The PDK used here is ASAP7 with modified .lib files: the timing, capacitance and power values were changed, while the .lef, .gds and wire RC files are unchanged. All results below are for the modified .lib, and differ from what the original PDK gives.

`src/rtl/memory_stage.sv`:
```
// memory_stage: MEM stage of a 5-stage RV32I pipeline.
//
// Drives a req/ack data-memory port, aligns store data onto byte lanes,
// extracts and extends load data, and owns the MEM/WB pipeline register.
// Upstream stages are held via stall_m_o while an access is outstanding.
//
// Optional build macro: MEM_MISALIGN_TRAP_EN
//   When defined, misaligned half/word accesses are not sent to memory.
//   They complete in one cycle with the RF write suppressed, and the
//   extra output misaligned_w_o flags the slot.
//   When undefined, low address bits only select lanes and every access
//   proceeds as if aligned.

module memory_stage #(
  parameter int DATA_WIDTH     = 32,
  parameter int REG_ADDR_WIDTH = 5
) (
  input  logic                      clk,
  input  logic                      rst,
  // EX/MEM inputs
  input  logic                      valid_m_i,
  input  logic                      reg_write_m_i,
  input  logic [1:0]                result_src_m_i,
  input  logic                      mem_write_m_i,
  input  logic [DATA_WIDTH-1:0]     alu_result_m_i,
  input  logic [DATA_WIDTH-1:0]     rs2_data_m_i,
  input  logic [REG_ADDR_WIDTH-1:0] rd_addr_m_i,
  input  logic [DATA_WIDTH-1:0]     pc_plus_4_m_i,
  input  logic [2:0]                funct3_m_i,
  // data-memory port
  output logic                      dmem_req_o,
  output logic                      dmem_we_o,
  output logic [DATA_WIDTH-1:0]     dmem_addr_o,
  output logic [3:0]                dmem_be_o,
  output logic [DATA_WIDTH-1:0]     dmem_wdata_o,
  input  logic                      dmem_ack_i,
  input  logic [DATA_WIDTH-1:0]     dmem_rdata_i,
  // hazard
  output logic                      stall_m_o,
  // MEM/WB outputs
  output logic                      valid_w_o,
  output logic                      reg_write_w_o,
  output logic [1:0]                result_src_w_o,
  output logic [DATA_WIDTH-1:0]     alu_result_w_o,
  output logic [DATA_WIDTH-1:0]     read_data_w_o,
  output logic [REG_ADDR_WIDTH-1:0] rd_addr_w_o,
`ifdef MEM_MISALIGN_TRAP_EN
  output logic                      misaligned_w_o,
`endif
  output logic [DATA_WIDTH-1:0]     pc_plus_4_w_o
);

  localparam logic [1:0] RES_LOAD = 2'b01;

  // Access FSM states.
  localparam logic [0:0] IDLE = 1'b0;
  localparam logic [0:0] WAIT = 1'b1;

  logic [0:0] state_q;
  logic [0:0] state_d;

  logic        mem_op;
  logic        is_byte;
  logic        is_half;
  logic        misaligned;
  logic        req;
  logic        stall;
  logic [3:0]  store_be;
  logic [31:0] store_wdata;
  logic [7:0]  load_byte;
  logic [15:0] load_half;
  logic [31:0] load_data;
  logic [1:0]  lane;

  assign lane = alu_result_m_i[1:0];

  // Classify the slot: memory access or not, and its access size.
  always_comb begin
    mem_op  = valid_m_i & (mem_write_m_i | (result_src_m_i == RES_LOAD));
    // funct3[1:0] gives the size for both loads and stores; unsigned loads
    // only differ in bit 2, and every other encoding behaves as a word.
    is_byte = (funct3_m_i[1:0] == 2'b00);
    is_half = (funct3_m_i[1:0] == 2'b01);
  end

`ifdef MEM_MISALIGN_TRAP_EN
  // A half needs addr[0]==0 and a word needs addr[1:0]==0.
  always_comb begin
    misaligned = mem_op & ((is_half & lane[0]) |
                           (~is_byte & ~is_half & (lane != 2'b00)));
  end
`else
  // Without trapping every access is treated as aligned.
  always_comb begin
    misaligned = 1'b0;
  end
`endif

  // Request/stall generation; reset drops the request at once, even mid-WAIT.
  always_comb begin
    req   = ~rst & (((state_q == IDLE) & mem_op & ~misaligned) |
                    (state_q == WAIT));
    stall = req & ~dmem_ack_i;
  end

  // Next-state logic: wait in WAIT until the memory acknowledges.
  always_comb begin
    // NOTE: assign a default before any branch so no path leaves state_d
    // unassigned; otherwise synthesis infers a latch.
    state_d = state_q;
    case (state_q)
      IDLE:    if (req & ~dmem_ack_i) state_d = WAIT;
      WAIT:    if (dmem_ack_i)        state_d = IDLE;
      default: state_d = IDLE;
    endcase
  end

  // State register; reset abandons any outstanding access.
  always_ff @(posedge clk or posedge rst) begin
    // NOTE: sequential state uses non-blocking assignments so every flop
    // samples pre-edge values regardless of block evaluation order.
    if (rst) state_q <= IDLE;
    else     state_q <= state_d;
  end

  // Store lane alignment: replicate the datum and enable the addressed lanes.
  always_comb begin
    store_be    = 4'b1111;
    store_wdata = rs2_data_m_i;
    if (mem_write_m_i) begin
      if (is_byte) begin
        store_be    = 4'b0001 << lane;
        store_wdata = {4{rs2_data_m_i[7:0]}};
      end else if (is_half) begin
        store_be    = lane[1] ? 4'b1100 : 4'b0011;
        store_wdata = {2{rs2_data_m_i[15:0]}};
      end
    end
  end

  // Load extraction and extension from the returned word.
  always_comb begin
    load_byte = dmem_rdata_i[7:0];
    case (lane)
      2'b00:   load_byte = dmem_rdata_i[7:0];
      2'b01:   load_byte = dmem_rdata_i[15:8];
      2'b10:   load_byte = dmem_rdata_i[23:16];
      default: load_byte = dmem_rdata_i[31:24];
    endcase
    load_half = lane[1] ? dmem_rdata_i[31:16] : dmem_rdata_i[15:0];
    case (funct3_m_i)
      3'b000:  load_data = {{24{load_byte[7]}}, load_byte};
      3'b001:  load_data = {{16{load_half[15]}}, load_half};
      3'b100:  load_data = {24'h000000, load_byte};
      3'b101:  load_data = {16'h0000, load_half};
      default: load_data = dmem_rdata_i;
    endcase
  end

  // Memory port and hazard outputs, all combinational.
  always_comb begin
    dmem_req_o   = req;
    dmem_we_o    = req & mem_write_m_i;
    dmem_addr_o  = {alu_result_m_i[31:2], 2'b00};
    dmem_be_o    = store_be;
    dmem_wdata_o = store_wdata;
    stall_m_o    = stall;
  end

  // MEM/WB register: bubble while stalled, otherwise capture the slot.
  always_ff @(posedge clk or posedge rst) begin
    // NOTE: these are plain flops, not a memory array, so resetting every
    // field is cheap and keeps the W outputs defined out of reset.
    if (rst) begin
      valid_w_o      <= 1'b0;
      reg_write_w_o  <= 1'b0;
      result_src_w_o <= 2'b00;
      alu_result_w_o <= '0;
      read_data_w_o  <= '0;
      rd_addr_w_o    <= '0;
      pc_plus_4_w_o  <= '0;
`ifdef MEM_MISALIGN_TRAP_EN
      misaligned_w_o <= 1'b0;
`endif
    end else if (stall) begin
      valid_w_o      <= 1'b0;
      reg_write_w_o  <= 1'b0;
`ifdef MEM_MISALIGN_TRAP_EN
      misaligned_w_o <= 1'b0;
`endif
    end else begin
      valid_w_o      <= valid_m_i;
      reg_write_w_o  <= reg_write_m_i & valid_m_i & ~misaligned;
      result_src_w_o <= result_src_m_i;
      alu_result_w_o <= alu_result_m_i;
      read_data_w_o  <= load_data;
      rd_addr_w_o    <= rd_addr_m_i;
      pc_plus_4_w_o  <= pc_plus_4_m_i;
`ifdef MEM_MISALIGN_TRAP_EN
      misaligned_w_o <= misaligned;
`endif
    end
  end

endmodule

```
`config.mk`:
```
export PLATFORM = asap7
export DESIGN_NAME = memory_stage
export DESIGN_NICKNAME = d
export VERILOG_FILES = /design/src/rtl/memory_stage.sv
export SDC_FILE = /design/constraint.sdc
export NUM_CORES = 1
export LEC_CHECK = 0
export BC_NLDM_LIB_FILES = /design/modified/asap7sc7p5t_AO_RVT_FF_nldm_211120.lib /design/modified/asap7sc7p5t_INVBUF_RVT_FF_nldm_220122.lib /design/modified/asap7sc7p5t_OA_RVT_FF_nldm_211120.lib /design/modified/asap7sc7p5t_SIMPLE_RVT_FF_nldm_211120.lib /design/modified/asap7sc7p5t_SEQ_RVT_FF_nldm_220123.lib
export BUFFER_PORTS_ARGS = -buffer_cell BUFx2_ASAP7_75t_R
export CAP_MARGIN = 20
export CORE_MARGIN = 2
export CORE_UTILIZATION = 44
export CORNER = BC
export CTS_CLUSTER_DIAMETER = 40
export DETAILED_ROUTE_END_ITERATION = 10
export PLACE_DENSITY_LB_ADDON = 0.1
export SYNTH_ARGS = -nofsm -noshare
export SYNTH_HDL_FRONTEND = slang
export SYNTH_SLANG_ARGS = --single-unit
```
`constraint.sdc`:
```
# times in ps, capacitances in fF
create_clock -name clk -period 230 [get_ports clk]
set_input_delay 23 -clock clk [delete_from_list [all_inputs] [get_ports clk]]
set_output_delay 23 -clock clk [all_outputs]
set_load 2 [all_outputs]
```
`asap7_excerpts/config.mk`:
```
# From asap7/config.mk (excerpt)
# The design's config.mk overrides what is set with ?=.
export DONT_USE_CELLS          = *x1p*_ASAP7* *xp*_ASAP7*
export DONT_USE_CELLS          += SDF* ICG*
export PLACE_DENSITY ?= 0.60
export MIN_ROUTING_LAYER       ?= M2
export MIN_CLK_ROUTING_LAYER   ?= M4
export MAX_ROUTING_LAYER       ?= M7
```
`asap7_excerpts/tech.lef`:
```
# From asap7/lef/asap7_tech_1x_201209.lef (excerpt)
LAYER M1
  TYPE ROUTING ;
  DIRECTION VERTICAL ;
  PITCH 0.036 ;
  WIDTH 0.018 ;
END M1
LAYER M2
  TYPE ROUTING ;
  DIRECTION HORIZONTAL ;
  WIDTH 0.018 ;
  PITCH 0.045 0.036 ;
END M2
LAYER M3
  TYPE ROUTING ;
  DIRECTION VERTICAL ;
  PITCH 0.036 ;
  WIDTH 0.018 ;
END M3
LAYER M4
  TYPE ROUTING ;
  DIRECTION HORIZONTAL ;
  PITCH 0.048 ;
  WIDTH 0.024 ;
END M4
LAYER M5
  TYPE ROUTING ;
  DIRECTION VERTICAL ;
  PITCH 0.048 ;
  WIDTH 0.024 ;
END M5
LAYER M6
  TYPE ROUTING ;
  DIRECTION HORIZONTAL ;
  PITCH 0.064 ;
  WIDTH 0.032 ;
END M6
LAYER M7
  TYPE ROUTING ;
  DIRECTION VERTICAL ;
  PITCH 0.064 ;
  WIDTH 0.032 ;
  TYPE ROUTING ;
  DIRECTION VERTICAL ;
END M7
# From asap7/lef/asap7sc7p5t_28_R_1x_220121a.lef (excerpt)
SITE asap7sc7p5t
  CLASS CORE ;
  SIZE 0.054 BY 0.270 ;
END asap7sc7p5t
```
`asap7_excerpts/setRC.tcl`:
```
# From asap7/setRC.tcl (excerpt)
# Resistance in kohm and capacitance in fF, per um of wire. Final timing uses extracted values instead.
set_layer_rc -layer M2 -resistance 4.62311E-02 -capacitance 1.84542E-01
set_layer_rc -layer M3 -resistance 3.63251E-02 -capacitance 1.53955E-01
set_layer_rc -layer M4 -resistance 2.03083E-02 -capacitance 1.89434E-01
set_layer_rc -layer M5 -resistance 1.93005E-02 -capacitance 1.71593E-01
set_layer_rc -layer M6 -resistance 1.18619E-02 -capacitance 1.76146E-01
set_layer_rc -layer M7 -resistance 1.25311E-02 -capacitance 1.47030E-01
set_wire_rc -signal -resistance 3.23151E-02 -capacitance 1.73323E-01
set_wire_rc -clock -resistance 5.13971E-02 -capacitance 1.44549E-01
```
`asap7_excerpts/modified/cells.lib`:
```
/* Modified .lib (not the original ASAP7 values) */
/* Excerpt of the modified library that the flow read. It holds, for a selection of cell families,
   the type with the most total area after synthesis of run 1. It also covers part of the worst
   setup path after layout of run 1. Some of that path's arcs have their delay table, with only the
   index points near the path's slews and loads. The other tables are samples, cut to their first
   index points. Units and nominal conditions, the same in each file, are given once. Everything
   else is left out. */
/* /design/modified/asap7sc7p5t_AO_RVT_FF_nldm_211120.lib (modified) */
library (asap7sc7p5t_AO_RVT_FF_nldm_211120) {
  delay_model : table_lookup;
  capacitive_load_unit (1,ff);
  leakage_power_unit : "1pW";
  time_unit : "1ps";
  voltage_unit : "1V";
  nom_voltage : 0.77;
  lu_table_template (delay_template_7x7_x1) {
    variable_1 : input_net_transition;
    variable_2 : total_output_net_capacitance;
  }
  power_lut_template (power_template_7x7_x1) {
    variable_1 : input_transition_time;
    variable_2 : total_output_net_capacitance;
  }
  cell (AO21x1_ASAP7_75t_R) {
    area : 0.08748;
    leakage_power () {
      value : 113.181;
    }
    pin (Y) {
      direction : output;
      function : "(A1 * A2) + (B)";
      timing () {
        related_pin : "A2";
        timing_sense : positive_unate;
        timing_type : combinational;
        cell_rise (delay_template_7x7_x1) {
          index_1 ("20, 40, 80");
          index_2 ("0.72, 1.44, 2.88");
          values ( \
            "12.7546, 14.6129, 17.8926", \
            "14.9142, 16.7618, 20.0904", \
            "17.8334, 19.7152, 23.0163" \
          );
        }
      }
      internal_power () {
        related_pin : "B";
        when : "(!A1 * !A2)";
        rise_power (power_template_7x7_x1) {
          index_1 ("5, 10, 20");
          index_2 ("0.72, 1.44");
          values ( \
            "0.0871941, 0.0912961", \
            "0.0830074, 0.0863828", \
            "0.080556, 0.0836157" \
          );
        }
      }
    }
    pin (A1) {
      direction : input;
      capacitance : 0.434006;
    }
    pin (A2) {
      direction : input;
      capacitance : 0.443921;
    }
    pin (B) {
      direction : input;
      capacitance : 0.444124;
    }
  }
}
/* /design/modified/asap7sc7p5t_INVBUF_RVT_FF_nldm_220122.lib (modified) */
library (asap7sc7p5t_INVBUF_RVT_FF_nldm_211120) {
  lu_table_template (delay_template_7x7_x1) {
    variable_1 : input_net_transition;
    variable_2 : total_output_net_capacitance;
  }
  cell (BUFx2_ASAP7_75t_R) {
    area : 0.0729;
    leakage_power () {
      value : 106.114;
    }
    pin (Y) {
      direction : output;
      function : "A";
      timing () {
        related_pin : "A";
        timing_sense : positive_unate;
        timing_type : combinational;
        cell_rise (delay_template_7x7_x1) {
          index_1 ("5, 10");
          index_2 ("1.44, 2.88, 5.76, 11.52, 23.04, 46.08");
          values ( \
            "7.18648, 8.48165, 10.7783, 15.1239, 23.6666, 40.6864", \
            "8.05, 9.34186, 11.6399, 15.9847, 24.5251, 41.5428" \
          );
        }
      }
    }
    pin (A) {
      direction : input;
      capacitance : 0.427011;
    }
  }
  cell (INVx1_ASAP7_75t_R) {
    area : 0.04374;
    leakage_power () {
      value : 37.5086;
    }
    pin (Y) {
      direction : output;
      function : "!A";
      timing () {
        related_pin : "A";
        timing_sense : negative_unate;
        timing_type : combinational;
        cell_fall (delay_template_7x7_x1) {
          index_1 ("40, 80");
          index_2 ("2.88, 5.76, 11.52");
          values ( \
            "12.1513, 17.7124, 26.5895", \
            "15.6137, 23.1575, 34.4727" \
          );
        }
      }
    }
    pin (A) {
      direction : input;
      capacitance : 0.519624;
    }
  }
}
/* /design/modified/asap7sc7p5t_OA_RVT_FF_nldm_211120.lib (modified) */
library (asap7sc7p5t_OA_RVT_FF_nldm_211120) {
  lu_table_template (delay_template_7x7_x1) {
    variable_1 : input_net_transition;
    variable_2 : total_output_net_capacitance;
  }
  cell (OA21x2_ASAP7_75t_R) {
    area : 0.10206;
    leakage_power () {
      value : 125.497;
    }
    pin (Y) {
      direction : output;
      function : "(A1 * B) + (A2 * B)";
      timing () {
        related_pin : "A1";
        timing_sense : positive_unate;
        timing_type : combinational;
        cell_rise (delay_template_7x7_x1) {
          index_1 ("5, 10");
          index_2 ("1.44, 2.88, 5.76");
          values ( \
            "8.20565, 9.53332, 11.8075", \
            "8.97239, 10.3004, 12.5728" \
          );
        }
      }
    }
    pin (A1) {
      direction : input;
      capacitance : 0.618357;
    }
    pin (A2) {
      direction : input;
      capacitance : 0.64849;
    }
    pin (B) {
      direction : input;
      capacitance : 0.636321;
    }
  }
}
/* /design/modified/asap7sc7p5t_SIMPLE_RVT_FF_nldm_211120.lib (modified) */
library (asap7sc7p5t_SIMPLE_RVT_FF_nldm_250407) {
  lu_table_template (delay_template_7x7) {
    variable_1 : input_net_transition;
    variable_2 : total_output_net_capacitance;
  }
  power_lut_template (power_template_7x7) {
    variable_1 : input_transition_time;
    variable_2 : total_output_net_capacitance;
  }
  cell (AND2x2_ASAP7_75t_R) {
    area : 0.08748;
    cell_leakage_power : 96.8729;
    leakage_power () {
      value : 96.8729;
    }
    pin (Y) {
      direction : output;
      function : "(A * B)";
      timing () {
        related_pin : "A";
        timing_sense : positive_unate;
        timing_type : combinational;
        cell_rise (delay_template_7x7) {
          index_1 ("5, 10");
          index_2 ("1.44, 2.88, 5.76");
          values ( \
            "7.76969, 9.1001, 11.3951", \
            "8.2883, 9.61743, 11.9094" \
          );
        }
      }
      internal_power () {
        related_pin : "B";
        rise_power (power_template_7x7) {
          index_1 ("5, 10, 20");
          index_2 ("1.44, 2.88, 5.76");
          values ( \
            "0.323385, 0.334184, 0.344579", \
            "0.318496, 0.327935, 0.339381", \
            "0.312342, 0.31818, 0.33044" \
          );
        }
      }
    }
    pin (A) {
      direction : input;
      capacitance : 0.401524;
    }
    pin (B) {
      direction : input;
      capacitance : 0.409678;
    }
  }
  cell (NAND2x1_ASAP7_75t_R) {
    area : 0.08748;
    cell_leakage_power : 111.725;
    leakage_power () {
      value : 111.725;
    }
    pin (Y) {
      direction : output;
      function : "(!A) + (!B)";
      timing () {
        related_pin : "B";
        timing_sense : negative_unate;
        timing_type : combinational;
        cell_rise (delay_template_7x7) {
          index_1 ("40, 80");
          index_2 ("2.88, 5.76, 11.52");
          values ( \
            "14.1353, 19.7696, 29.2968", \
            "19.0242, 26.4824, 37.8627" \
          );
        }
      }
    }
    pin (A) {
      direction : input;
      capacitance : 0.755286;
    }
    pin (B) {
      direction : input;
      capacitance : 0.756385;
    }
  }
  cell (NOR2x1_ASAP7_75t_R) {
    area : 0.08748;
    cell_leakage_power : 43.5793;
    leakage_power () {
      value : 43.5793;
    }
    pin (Y) {
      direction : output;
      function : "(!A * !B)";
      timing () {
        related_pin : "A";
        timing_sense : negative_unate;
        timing_type : combinational;
        cell_rise (delay_template_7x7) {
          index_1 ("5, 10");
          index_2 ("0.72, 1.44");
          values ( \
            "5.97205, 7.63477", \
            "7.04476, 8.76055" \
          );
        }
      }
    }
    pin (A) {
      direction : input;
      capacitance : 1.08944;
    }
    pin (B) {
      direction : input;
      capacitance : 1.10419;
    }
  }
  cell (OR3x1_ASAP7_75t_R) {
    area : 0.08748;
    cell_leakage_power : 84.4558;
    leakage_power () {
      value : 84.4558;
    }
    pin (Y) {
      direction : output;
      function : "(A) + (B) + (C)";
      timing () {
        related_pin : "A";
        timing_sense : positive_unate;
        timing_type : combinational;
        cell_rise (delay_template_7x7) {
          index_1 ("5, 10");
          index_2 ("0.72, 1.44");
          values ( \
            "6.29088, 7.60164", \
            "7.17709, 8.4895" \
          );
        }
      }
    }
    pin (A) {
      direction : input;
      capacitance : 0.464123;
    }
    pin (B) {
      direction : input;
      capacitance : 0.435363;
    }
    pin (C) {
      direction : input;
      capacitance : 0.45885;
    }
  }
  cell (TIEHIx1_ASAP7_75t_R) {
    area : 0.04374;
    cell_leakage_power : 1.60861;
    leakage_power () {
      value : 1.60861;
    }
    pin (H) {
      direction : output;
      function : "1";
    }
  }
}
/* /design/modified/asap7sc7p5t_SEQ_RVT_FF_nldm_220123.lib (modified) */
library (asap7sc7p5t_SEQ_RVT_FF_nldm_220123) {
  lu_table_template (delay_template_7x7) {
    variable_1 : input_net_transition;
    variable_2 : total_output_net_capacitance;
  }
  power_lut_template (passive_power_template_7x1) {
    variable_1 : input_transition_time;
  }
  cell (DFFASRHQNx1_ASAP7_75t_R) {
    area : 0.37908;
    leakage_power () {
      value : 265.033;
    }
    pin (QN) {
      direction : output;
      function : "IQN";
      timing () {
        related_pin : "CLK";
        timing_sense : non_unate;
        timing_type : rising_edge;
        cell_rise (delay_template_7x7) {
          index_1 ("5, 10, 20");
          index_2 ("0.72, 1.44");
          values ( \
            "26.969, 29.5473", \
            "28.0751, 30.6607", \
            "30.0518, 32.6377" \
          );
        }
      }
    }
    pin (CLK) {
      direction : input;
      capacitance : 0.452837;
      internal_power () {
        when : "(!D * !RESETN * !SETN * !QN)";
        rise_power (passive_power_template_7x1) {
          index_1 ("5, 10, 20");
          values ( \
            "0.30105, 0.296694, 0.292475" \
          );
        }
      }
    }
    pin (D) {
      direction : input;
      capacitance : 0.561086;
    }
    pin (RESETN) {
      direction : input;
      capacitance : 0.722618;
    }
    pin (SETN) {
      direction : input;
      capacitance : 1.04801;
    }
    ff (IQN,IQNN) {
      clear : "!SETN";
      clocked_on : "CLK";
      next_state : "!D";
      preset : "!RESETN";
    }
  }
}
```
The following results are with the modified .lib, not the original.
* The excerpt's cells in the synthesized netlist of run 1
** Instances and area
- DFFASRHQNx1 :: count 106, total area 40.182 µm²
- AO21x1 :: count 120, total area 10.498 µm²
- AND2x2 :: count 106, total area 9.273 µm²
- BUFx2 :: count 76, total area 5.540 µm²
- INVx1 :: count 120, total area 5.249 µm²
- NAND2x1 :: count 12, total area 1.050 µm²
- OA21x2 :: count 10, total area 1.021 µm²
- NOR2x1 :: count 4, total area 0.350 µm²
- OR3x1 :: count 2, total area 0.175 µm²
- TIEHIx1 :: count 1, total area 0.044 µm²
- other types (16) :: count 102, total area 12.116 µm²
- all cells :: count 659, total area 85.497 µm²

* Cell delays on the worst setup path of the routed design of run 1
Extracted parasitics: loads include the wires, and delays are computed at the effective capacitance, not at the whole load.
** Launch
- Path kind :: input -> output
- Arrival at the input port :: 23.0 ps
** Arcs
- BUFx2 :: arc A -> Y, edges rise -> rise, wire delay to the input 0.1 ps, input slew 0.2 ps, fanout 36, load capacitance 29.07 fF, arc delay 18.9 ps, arrival at the output 42.0 ps
- INVx1 :: arc A -> Y, edges rise -> fall, wire delay to the input 14.2 ps, input slew 69.4 ps, fanout 16, load capacitance 10.82 fF, arc delay 29.9 ps, arrival at the output 86.1 ps
- NAND2x1 :: arc B -> Y, edges fall -> rise, wire delay to the input 2.2 ps, input slew 46.5 ps, fanout 17, load capacitance 10.04 fF, arc delay 27.3 ps, arrival at the output 115.6 ps
- AO21x1 :: arc A2 -> Y, edges rise -> rise, wire delay to the input 1.7 ps, input slew 44.3 ps, fanout 1, load capacitance 0.54 fF, arc delay 14.7 ps, arrival at the output 132.0 ps
- BUFx2 :: arc A -> Y, edges rise -> rise, wire delay to the input 0.0 ps, input slew 5.9 ps, fanout 1, load capacitance 2.78 fF, arc delay 8.4 ps, arrival at the output 140.5 ps
** At the end point
- Data arrival time :: 140.8 ps
- Data required time :: 207.0 ps
- Path slack :: 66.2 ps

The following results are with the modified .lib, not the original.
==> metrics.log, run 1 <==
INFO  metric first_iter_violations = between 200 and 250
INFO  metric grt_busiest_layer = M2
INFO  metric path_cells = BUFx2 -> INVx1 -> NAND2x1 -> AO21x1 -> BUFx2
INFO  metric worst_r2r_startpoint = state_q
INFO  metric grt_pass1_wl = 3820 um
INFO  metric worst-endpoint-required = between 200 and 250 ps
INFO  metric rr_endpoint = alu_result_w_o[1]
INFO  metric mostFrequentLayoutCell = BUFx2_ASAP7_75t_R
INFO  metric hold_depth = 2
INFO  metric chipWidth = ~18 um
INFO  metric worst-path-buf-inv = 3
INFO  metric number_of_top_level_pins = 320
INFO  metric period_minus_slack = 164 ps
INFO  metric cts.reportedPaths.clkPinSlew = between 10 and 15 ps
INFO  metric clock_tree_from_tritoncts = built
INFO  metric worstSkewPairLatency = about 25 ps
INFO  metric critical_setup_path_class = primary input to output port
INFO  metric final_hold_viol_count = 0
INFO  metric overflow = 0
INFO  metric slew_headroom = 63.1%
INFO  metric synthDistinctLibCells = 26
INFO  metric worst_path_largest_cell_delay = approximately 30 ps
INFO  metric tritoncts.num_buffers = 9
INFO  metric area_growth_synth_to_finish = 32.7%
INFO  metric cts.root.buffer_cell = BUFx4_ASAP7_75t_R
INFO  metric diodes = 0
INFO  metric initial_core_util = 44.7%
INFO  metric ant_nets = 0
INFO  metric number_of_h_tree_branching_levels = 3
INFO  metric reg2reg_setup_slack = about 82 ps
INFO  metric worst_hold_slack = 3.34 ps
INFO  metric seq_cells_post_synth = roughly 110
INFO  metric worstSetupEndpointType = output port
INFO  metric status = finished, final reports clean
INFO  metric fp.dieH = approximately 18 um
INFO  metric gr-usage-m4 = 6.97%
INFO  metric std_cell_rows = 51
INFO  metric yosys.area.top_type = DFFASRHQNx1_ASAP7_75t_R
INFO  metric grt_pass1_vias = ~6,700
INFO  metric total_leakage_power = 67.1 nW
INFO  metric first_pass_iters = 5
INFO  metric final.setup.tns = 0 ps
INFO  metric finalWeightedCongestion = between 0.6 and 0.7
INFO  metric power_density = between 10,000 and 15,000 mW/mm^2
INFO  metric tritoncts_num_sinks = between 100 and 150
INFO  metric peakVddDrop = 4.04 mV
INFO  metric die-area = approximately 320 sq um
INFO  metric max_cap_violations = 0
INFO  metric floorplan_core_area = ~190 sq um
INFO  metric hold_end = alu_result_w_o[12]
INFO  metric place_hpwl = 2060 um
INFO  metric mostFrequentLayoutCells = BUFx2_ASAP7_75t_R, AO21x1_ASAP7_75t_R, INVx1_ASAP7_75t_R
INFO  metric synth-seq-area-share = between 40% and 50%
INFO  metric ys.warnings.count = 1
INFO  metric critPathSlowestCell = INVx1_ASAP7_75t_R
INFO  metric design.final.nets = ~1,200
INFO  metric cts.path.max_buffers = 2
INFO  metric via_per_inst = around 6.4
INFO  metric drive_above_1_share = between 40% and 50%
INFO  metric dr_total_vias = 7,219
INFO  metric m2_usage = between 10% and 20%
INFO  metric layout_worst_path_cycle_share = 71.2%
INFO  metric finalWorstSetupSlack = between 60 and 70 ps
INFO  metric synth.avg_cell_area = between 0.1 and 0.15 sq um
INFO  metric worst_r2r_path_depth = 8
INFO  metric buffer_ports.inserted = roughly 320
INFO  metric grt_start_max_net_pins = between 100 and 150
INFO  metric start_kind = primary input
INFO  metric cts_resized = 0
INFO  metric max_clock_freq = roughly 6100 MHz
INFO  metric grt_setup_unrepaired = no
INFO  metric critPathTopFamily = buffers and inverters
INFO  metric detail_route.wl_per_cell = ~2.3 um
INFO  metric total_standard_cell_area_after_synthesis = 85.5 sq um
INFO  metric hold_path_startpoint = alu_result_m_i[12]
INFO  metric worst_path_most_repeated_cell = BUFx2_ASAP7_75t_R
INFO  metric timing.final.setup_violations = 0
INFO  metric worstPathArrival = ~140 ps
INFO  metric timing_max_transition_violations_final = 0
INFO  metric synth_top_area_share = around 47%
INFO  metric drt_wl_total = about 2600 um
INFO  metric final_util = about three fifths
INFO  metric drcViolationCount = 0
INFO  metric fin_worst_skew = 1.13 ps
INFO  metric track_usage = approximately a tenth
INFO  metric top_area_cells_in_the_synthesized_netlist = DFFASRHQNx1_ASAP7_75t_R, AO21x1_ASAP7_75t_R, AND2x2_ASAP7_75t_R
INFO  metric netlist_instances = 659
INFO  metric worstHoldPathType = primary input to flip-flop
INFO  metric worstMarginPinSlew = 118 ps
INFO  metric crit_path_max_fanout = 36
INFO  metric groute.layer.m3.usage = 16.6%
INFO  metric place_worst_setup_slack = roughly 73 ps
[cell type report]
type	instances	area, sq um
tie	108	4.72
clock buffer	12	1.66
timing repair buffer	326	24.0
clock inverter	4	0.816
tap	102	2.97
sequential	106	40.2
inverter	120	5.28
multi-input combinational	348	33.8
fill	1113	77.6
[what timing repair did]
| item | in CTS | in global routing |
|---|---|---|
| hold buffers | 1 | 4 |
| endpoints found under the hold margin | 1 | 4 |
| endpoints found under the setup margin | 0 | 0 |
| setup buffers | 0 | 0 |
[how the worst max path moves through the flow]
stage	start	endpoint	slack, ps	cells past startpoint
after floorplan	rst	read_data_w_o[16]	56	9
after global placement	alu_result_m_i[1]	read_data_w_o[30]	73	6
after detailed placement	alu_result_m_i[1]	read_data_w_o[30]	73	6
after CTS	funct3_m_i[1]	dmem_wdata_o[29]	75	5
after global routing	funct3_m_i[1]	dmem_wdata_o[29]	64	5
final	funct3_m_i[1]	dmem_wdata_o[29]	66	5
[cells in the mapped netlist, drive strengths merged]
library cell	instances
BUF	83
TIELO	1
AO222	1
AOI22	16
TIEHI	1
OA21	10
OR4	1
INV	120
AO21	120
AO221	7
OAI21	4
OR3	2
AO211	1
AND3	22
DFFASRHQN	106
OA22	1
AO22	3
NAND2	12
NOR2	4
OA31	2
AOI21	21
AO32	12
OR2	1
AND2	106
OAI22	2
[metal layers]
metal	vias up	routed length, um
M1	2679	-
M6	0	0
M5	0	210
M4	196	441
M7	-	0
M3	644	1100
M2	3700	830
[registers in the layout, indices dropped and copies added (netlist names)]
register / flops
read_data_w_o: 32
pc_plus_4_w_o: 32
reg_write_w_o: 1
alu_result_w_o: 32
rd_addr_w_o: 5
result_src_w_o: 2
valid_w_o: 1
state_q: 1
[metrics by stage]
step | instances | cell area (sq um) | power (W)
after detailed placement | 1105 | 111 | 0.00102
after floorplan | 765 | 90.1 | 0.000868
final | 1126 | 113 | 0.00139
after global placement | 1105 | 111 | 0.00102
after global routing | 1126 | 113 | 0.00145
after CTS | 1122 | 113 | 0.00140
[cells by family after synthesis]
group	after synthesis	synth area share, %
buf+inv	203	13.3
compound gates	200	24.4
simple gates	148	15.2
flops	106	47.0
other cells	2	0.102
[power breakdown]
| group | total, W | leakage (nW) | switching [W] | internal [W] |
|---|---|---|---|---|
| Clock | 0.000377 | 2.08 | 0.000219 | 0.000158 |
| Combinational | 0.000421 | 47.7 | 0.000239 | 0.000182 |
| Sequential | 0.000591 | 17.3 | 0.0000227 | 0.000569 |
Note: power is estimated with default switching activity, not from simulation.
==> inputs of run 2 (changes only) <==
--- a/config.mk
+++ b/config.mk
@@ -9,7 +9,7 @@
 export BUFFER_PORTS_ARGS = -buffer_cell BUFx2_ASAP7_75t_R
 export CAP_MARGIN = 20
 export CORE_MARGIN = 2
-export CORE_UTILIZATION = 44
+export CORE_UTILIZATION = 49
 export CORNER = BC
 export CTS_CLUSTER_DIAMETER = 40
 export DETAILED_ROUTE_END_ITERATION = 10
==> constraint.sdc (replaced) <==
# times in ps, capacitances in fF
create_clock -name clk -period 158 [get_ports clk]
set_input_delay 15.8 -clock clk [delete_from_list [all_inputs] [get_ports clk]]
set_output_delay 15.8 -clock clk [all_outputs]
set_load 2 [all_outputs]
The following results are with the modified .lib, not the original.
==> run 2 against run 1 <==
Effect of this change: the flow now finishes with violations (hold timing); count of clock-buffer cells in the layout decreased by 1; design area up 5.8%; critical path depth rose by 2; worst hold slack worse by 4.0 ps; first-iteration DRC count shrank 13%; sequential share of layout area is 1.9 points lower; clock skew is essentially flat; critical path type is now flip-flop to output port.
==> metrics.log, run 2 (synthesis gave the netlist of run 1 again) <==
INFO  metric worst_hold_slack = -0.665 ps
INFO  metric area_growth_synth_to_finish = 40.4%
INFO  metric timing_max_transition_violations_final = 0
INFO  metric cts.root.buffer_cell = BUFx4_ASAP7_75t_R
INFO  metric die-area = between 200 and 300 sq um
INFO  metric chipWidth = about 17 um
INFO  metric fp.dieH = between 15 and 20 um
INFO  metric switchingPower = 0.000731 W
INFO  metric total_leakage_power = ~72 nW
INFO  metric m4WireLength = 455 um
INFO  metric routed-wl-m3 = 1210 um
INFO  metric grt_start_max_net_pins = 107
INFO  metric clock_tree_from_tritoncts = built
INFO  metric power_density = ~17,000 mW/mm^2
INFO  metric wl_m2 = 795 um
INFO  metric final_cells = 1,215
INFO  metric power.share.switching = 35.7%
INFO  metric finalWeightedCongestion = around 0.6
INFO  metric placed_area = about 110 sq um
INFO  metric first_iter_violations = between 150 and 200
INFO  metric status = complete, but fails checks
INFO  metric timing.final.setup_violations = 0
INFO  metric design.final.nets = 1,258
INFO  metric place_hpwl = a little over 2000 um
INFO  metric power_frac_comb = about a third
INFO  metric final_hold_viol_count = 4
INFO  metric sequentialPowerShare = a little over two fifths
INFO  metric cell_int_power = 0.00132 W
INFO  metric detail_route.wl_per_cell = between 2 and 2.5 um
INFO  metric max_clock_freq = 6730 MHz
INFO  metric number_of_top_level_pins = 320
INFO  metric std_cell_rows = 48
INFO  metric via_per_inst = approximately 6.2
INFO  metric start_kind = flip-flop
INFO  metric grt_pass1_vias = 7,216
INFO  metric worst-endpoint-required = around 140 ps
INFO  metric track_usage = a little over a tenth
INFO  metric buffer_ports.inserted = ~320
INFO  metric overflow = 0
INFO  metric fin_worst_skew = approximately 1.2 ps
INFO  metric final_cell_area = around 120 sq um
INFO  metric tritoncts_num_sinks = about 110
INFO  metric floorplan_core_area = approximately 170 sq um
INFO  metric critical_setup_path_class = flip-flop to output port
INFO  metric worstSkewPairLatency = approximately 25 ps
INFO  metric peakVddDrop = between 6 and 7 mV
INFO  metric initial_core_util = between 50 and 60%
INFO  metric slew_headroom = 56.1%
INFO  metric postCtsHoldBufs = 92
INFO  metric largestRegisters = alu_result_w_o (32), pc_plus_4_w_o (32), read_data_w_o (32)
INFO  metric mostFrequentLayoutCells = BUFx2_ASAP7_75t_R, AO21x1_ASAP7_75t_R, INVx1_ASAP7_75t_R
INFO  metric ant_nets = 0
INFO  metric drt_wl_total = around 2600 um
INFO  metric cts.path.max_buffers = 2
INFO  metric worstMarginPinSlew = 140 ps
INFO  metric worstSetupEndpointType = output port
INFO  metric worstHoldPathType = primary input to async pin
INFO  metric max_cap_violations = 0
INFO  metric first_pass_iters = 4
INFO  metric drcViolationCount = 0
INFO  metric final.setup.tns = 0 ps
INFO  metric worstPathArrival = between 100 and 150 ps
INFO  metric placedCellCount = ~1,100
INFO  metric drive_above_1_share = between 50 and 60%
INFO  metric number_of_h_tree_branching_levels = 3
INFO  metric diodes = 0
INFO  metric dr_total_vias = about 7,600
INFO  metric mostFrequentLayoutCell = BUFx2_ASAP7_75t_R
INFO  metric cts.reportedPaths.clkPinSlew = approximately 12 ps
INFO  metric tritoncts.num_buffers = 9
INFO  metric grt_setup_unrepaired = no
INFO  metric cts_resized = 0
INFO  metric violations = hold timing
INFO  metric postCtsSetupBuffers = 0
INFO  metric grt_pass1_wl = around 4000 um
INFO  metric layout_worst_path_cycle_share = 94.1%
INFO  metric p_clk_share = between 20% and 30%
INFO  metric crit_path_max_fanout = 31
INFO  metric finalPower = 0.00205 W
INFO  metric period_minus_slack = 149 ps
-- run 2: cell count changes in the layout (fill, tap and decap cells not counted) --
cell and delta:
BUFx3_ASAP7_75t_R +9, BUFx16f_ASAP7_75t_R -1, INVx3_ASAP7_75t_R -1, INVx5_ASAP7_75t_R +2, INVx6_ASAP7_75t_R +1, INVx2_ASAP7_75t_R -1
CKINVDCx8_ASAP7_75t_R +1, CKINVDCx5p33_ASAP7_75t_R -1, BUFx2_ASAP7_75t_R +88, BUFx6f_ASAP7_75t_R -2
-- run 2: path summary, 6_finish.rpt --
path | from | to | slack [ps] | depth (start not counted)
max in group asynchronous | rst | read_data_w_o[26] | 114 | 3
min in group clk | pc_plus_4_m_i[18] | pc_plus_4_w_o[18] | 1 | 3
worst min register to register | read_data_w_o[28] | read_data_w_o[28] | 26 | 1
worst min-delay path | rst | read_data_w_o[13] | -0.7 | 3
worst max register to register | state_q | pc_plus_4_w_o[23] | 27 | 8
worst max-delay path | state_q | stall_m_o | 9 | 7
-- run 2: power by group through the flow --
stage          sequential, W  clock [W]  combinational (W)
2_1_floorplan       0.000871          0           0.000392
3_5_place_dp        0.000876          0           0.000618
6_report            0.000860   0.000532           0.000659
4_1_cts             0.000860   0.000539           0.000661
3_3_place_gp        0.000874          0           0.000617
5_1_grt             0.000864   0.000569           0.000697
-- run 2: layout make-up --
type	instances	area, sq um
clock buffers	11	1.34
well taps	96	2.80
inverters	120	5.29
repair buffers	421	30.9
fillers	946	50.0
multi-input cells	348	33.8
flip-flops and latches	106	40.2
tie cells	108	4.72
clock inverters	5	0.991
-- run 2: per-stage QoR --
| step | setup slack (ps) | utilization [%] |
|---|---|---|
| floorplan | 14.3 | - |
| global placement | 36.7 | 65.2 |
| detailed placement | 33.9 | 65.2 |
| CTS | 15.0 | 70.6 |
| global route | 4.86 | 70.6 |
| finish | 9.32 | 70.6 |
-- run 2: critical path, cell delays in order, from the launching register on --
cell,delay [ps]
DFFASRHQNx1_ASAP7_75t_R,28
INVx1_ASAP7_75t_R,6
AO211x2_ASAP7_75t_R,12
AND2x2_ASAP7_75t_R,9
NAND2x1_ASAP7_75t_R,8
INVx2_ASAP7_75t_R,4
BUFx3_ASAP7_75t_R,14
BUFx2_ASAP7_75t_R,14
-- run 2: metal layers --
layer  share of wire (%)  track usage, %
M7                     0               0
M5                   6.5            4.35
M4                    17            7.07
M6                     0               0
M2                    30            19.7
M3                    46            20.4
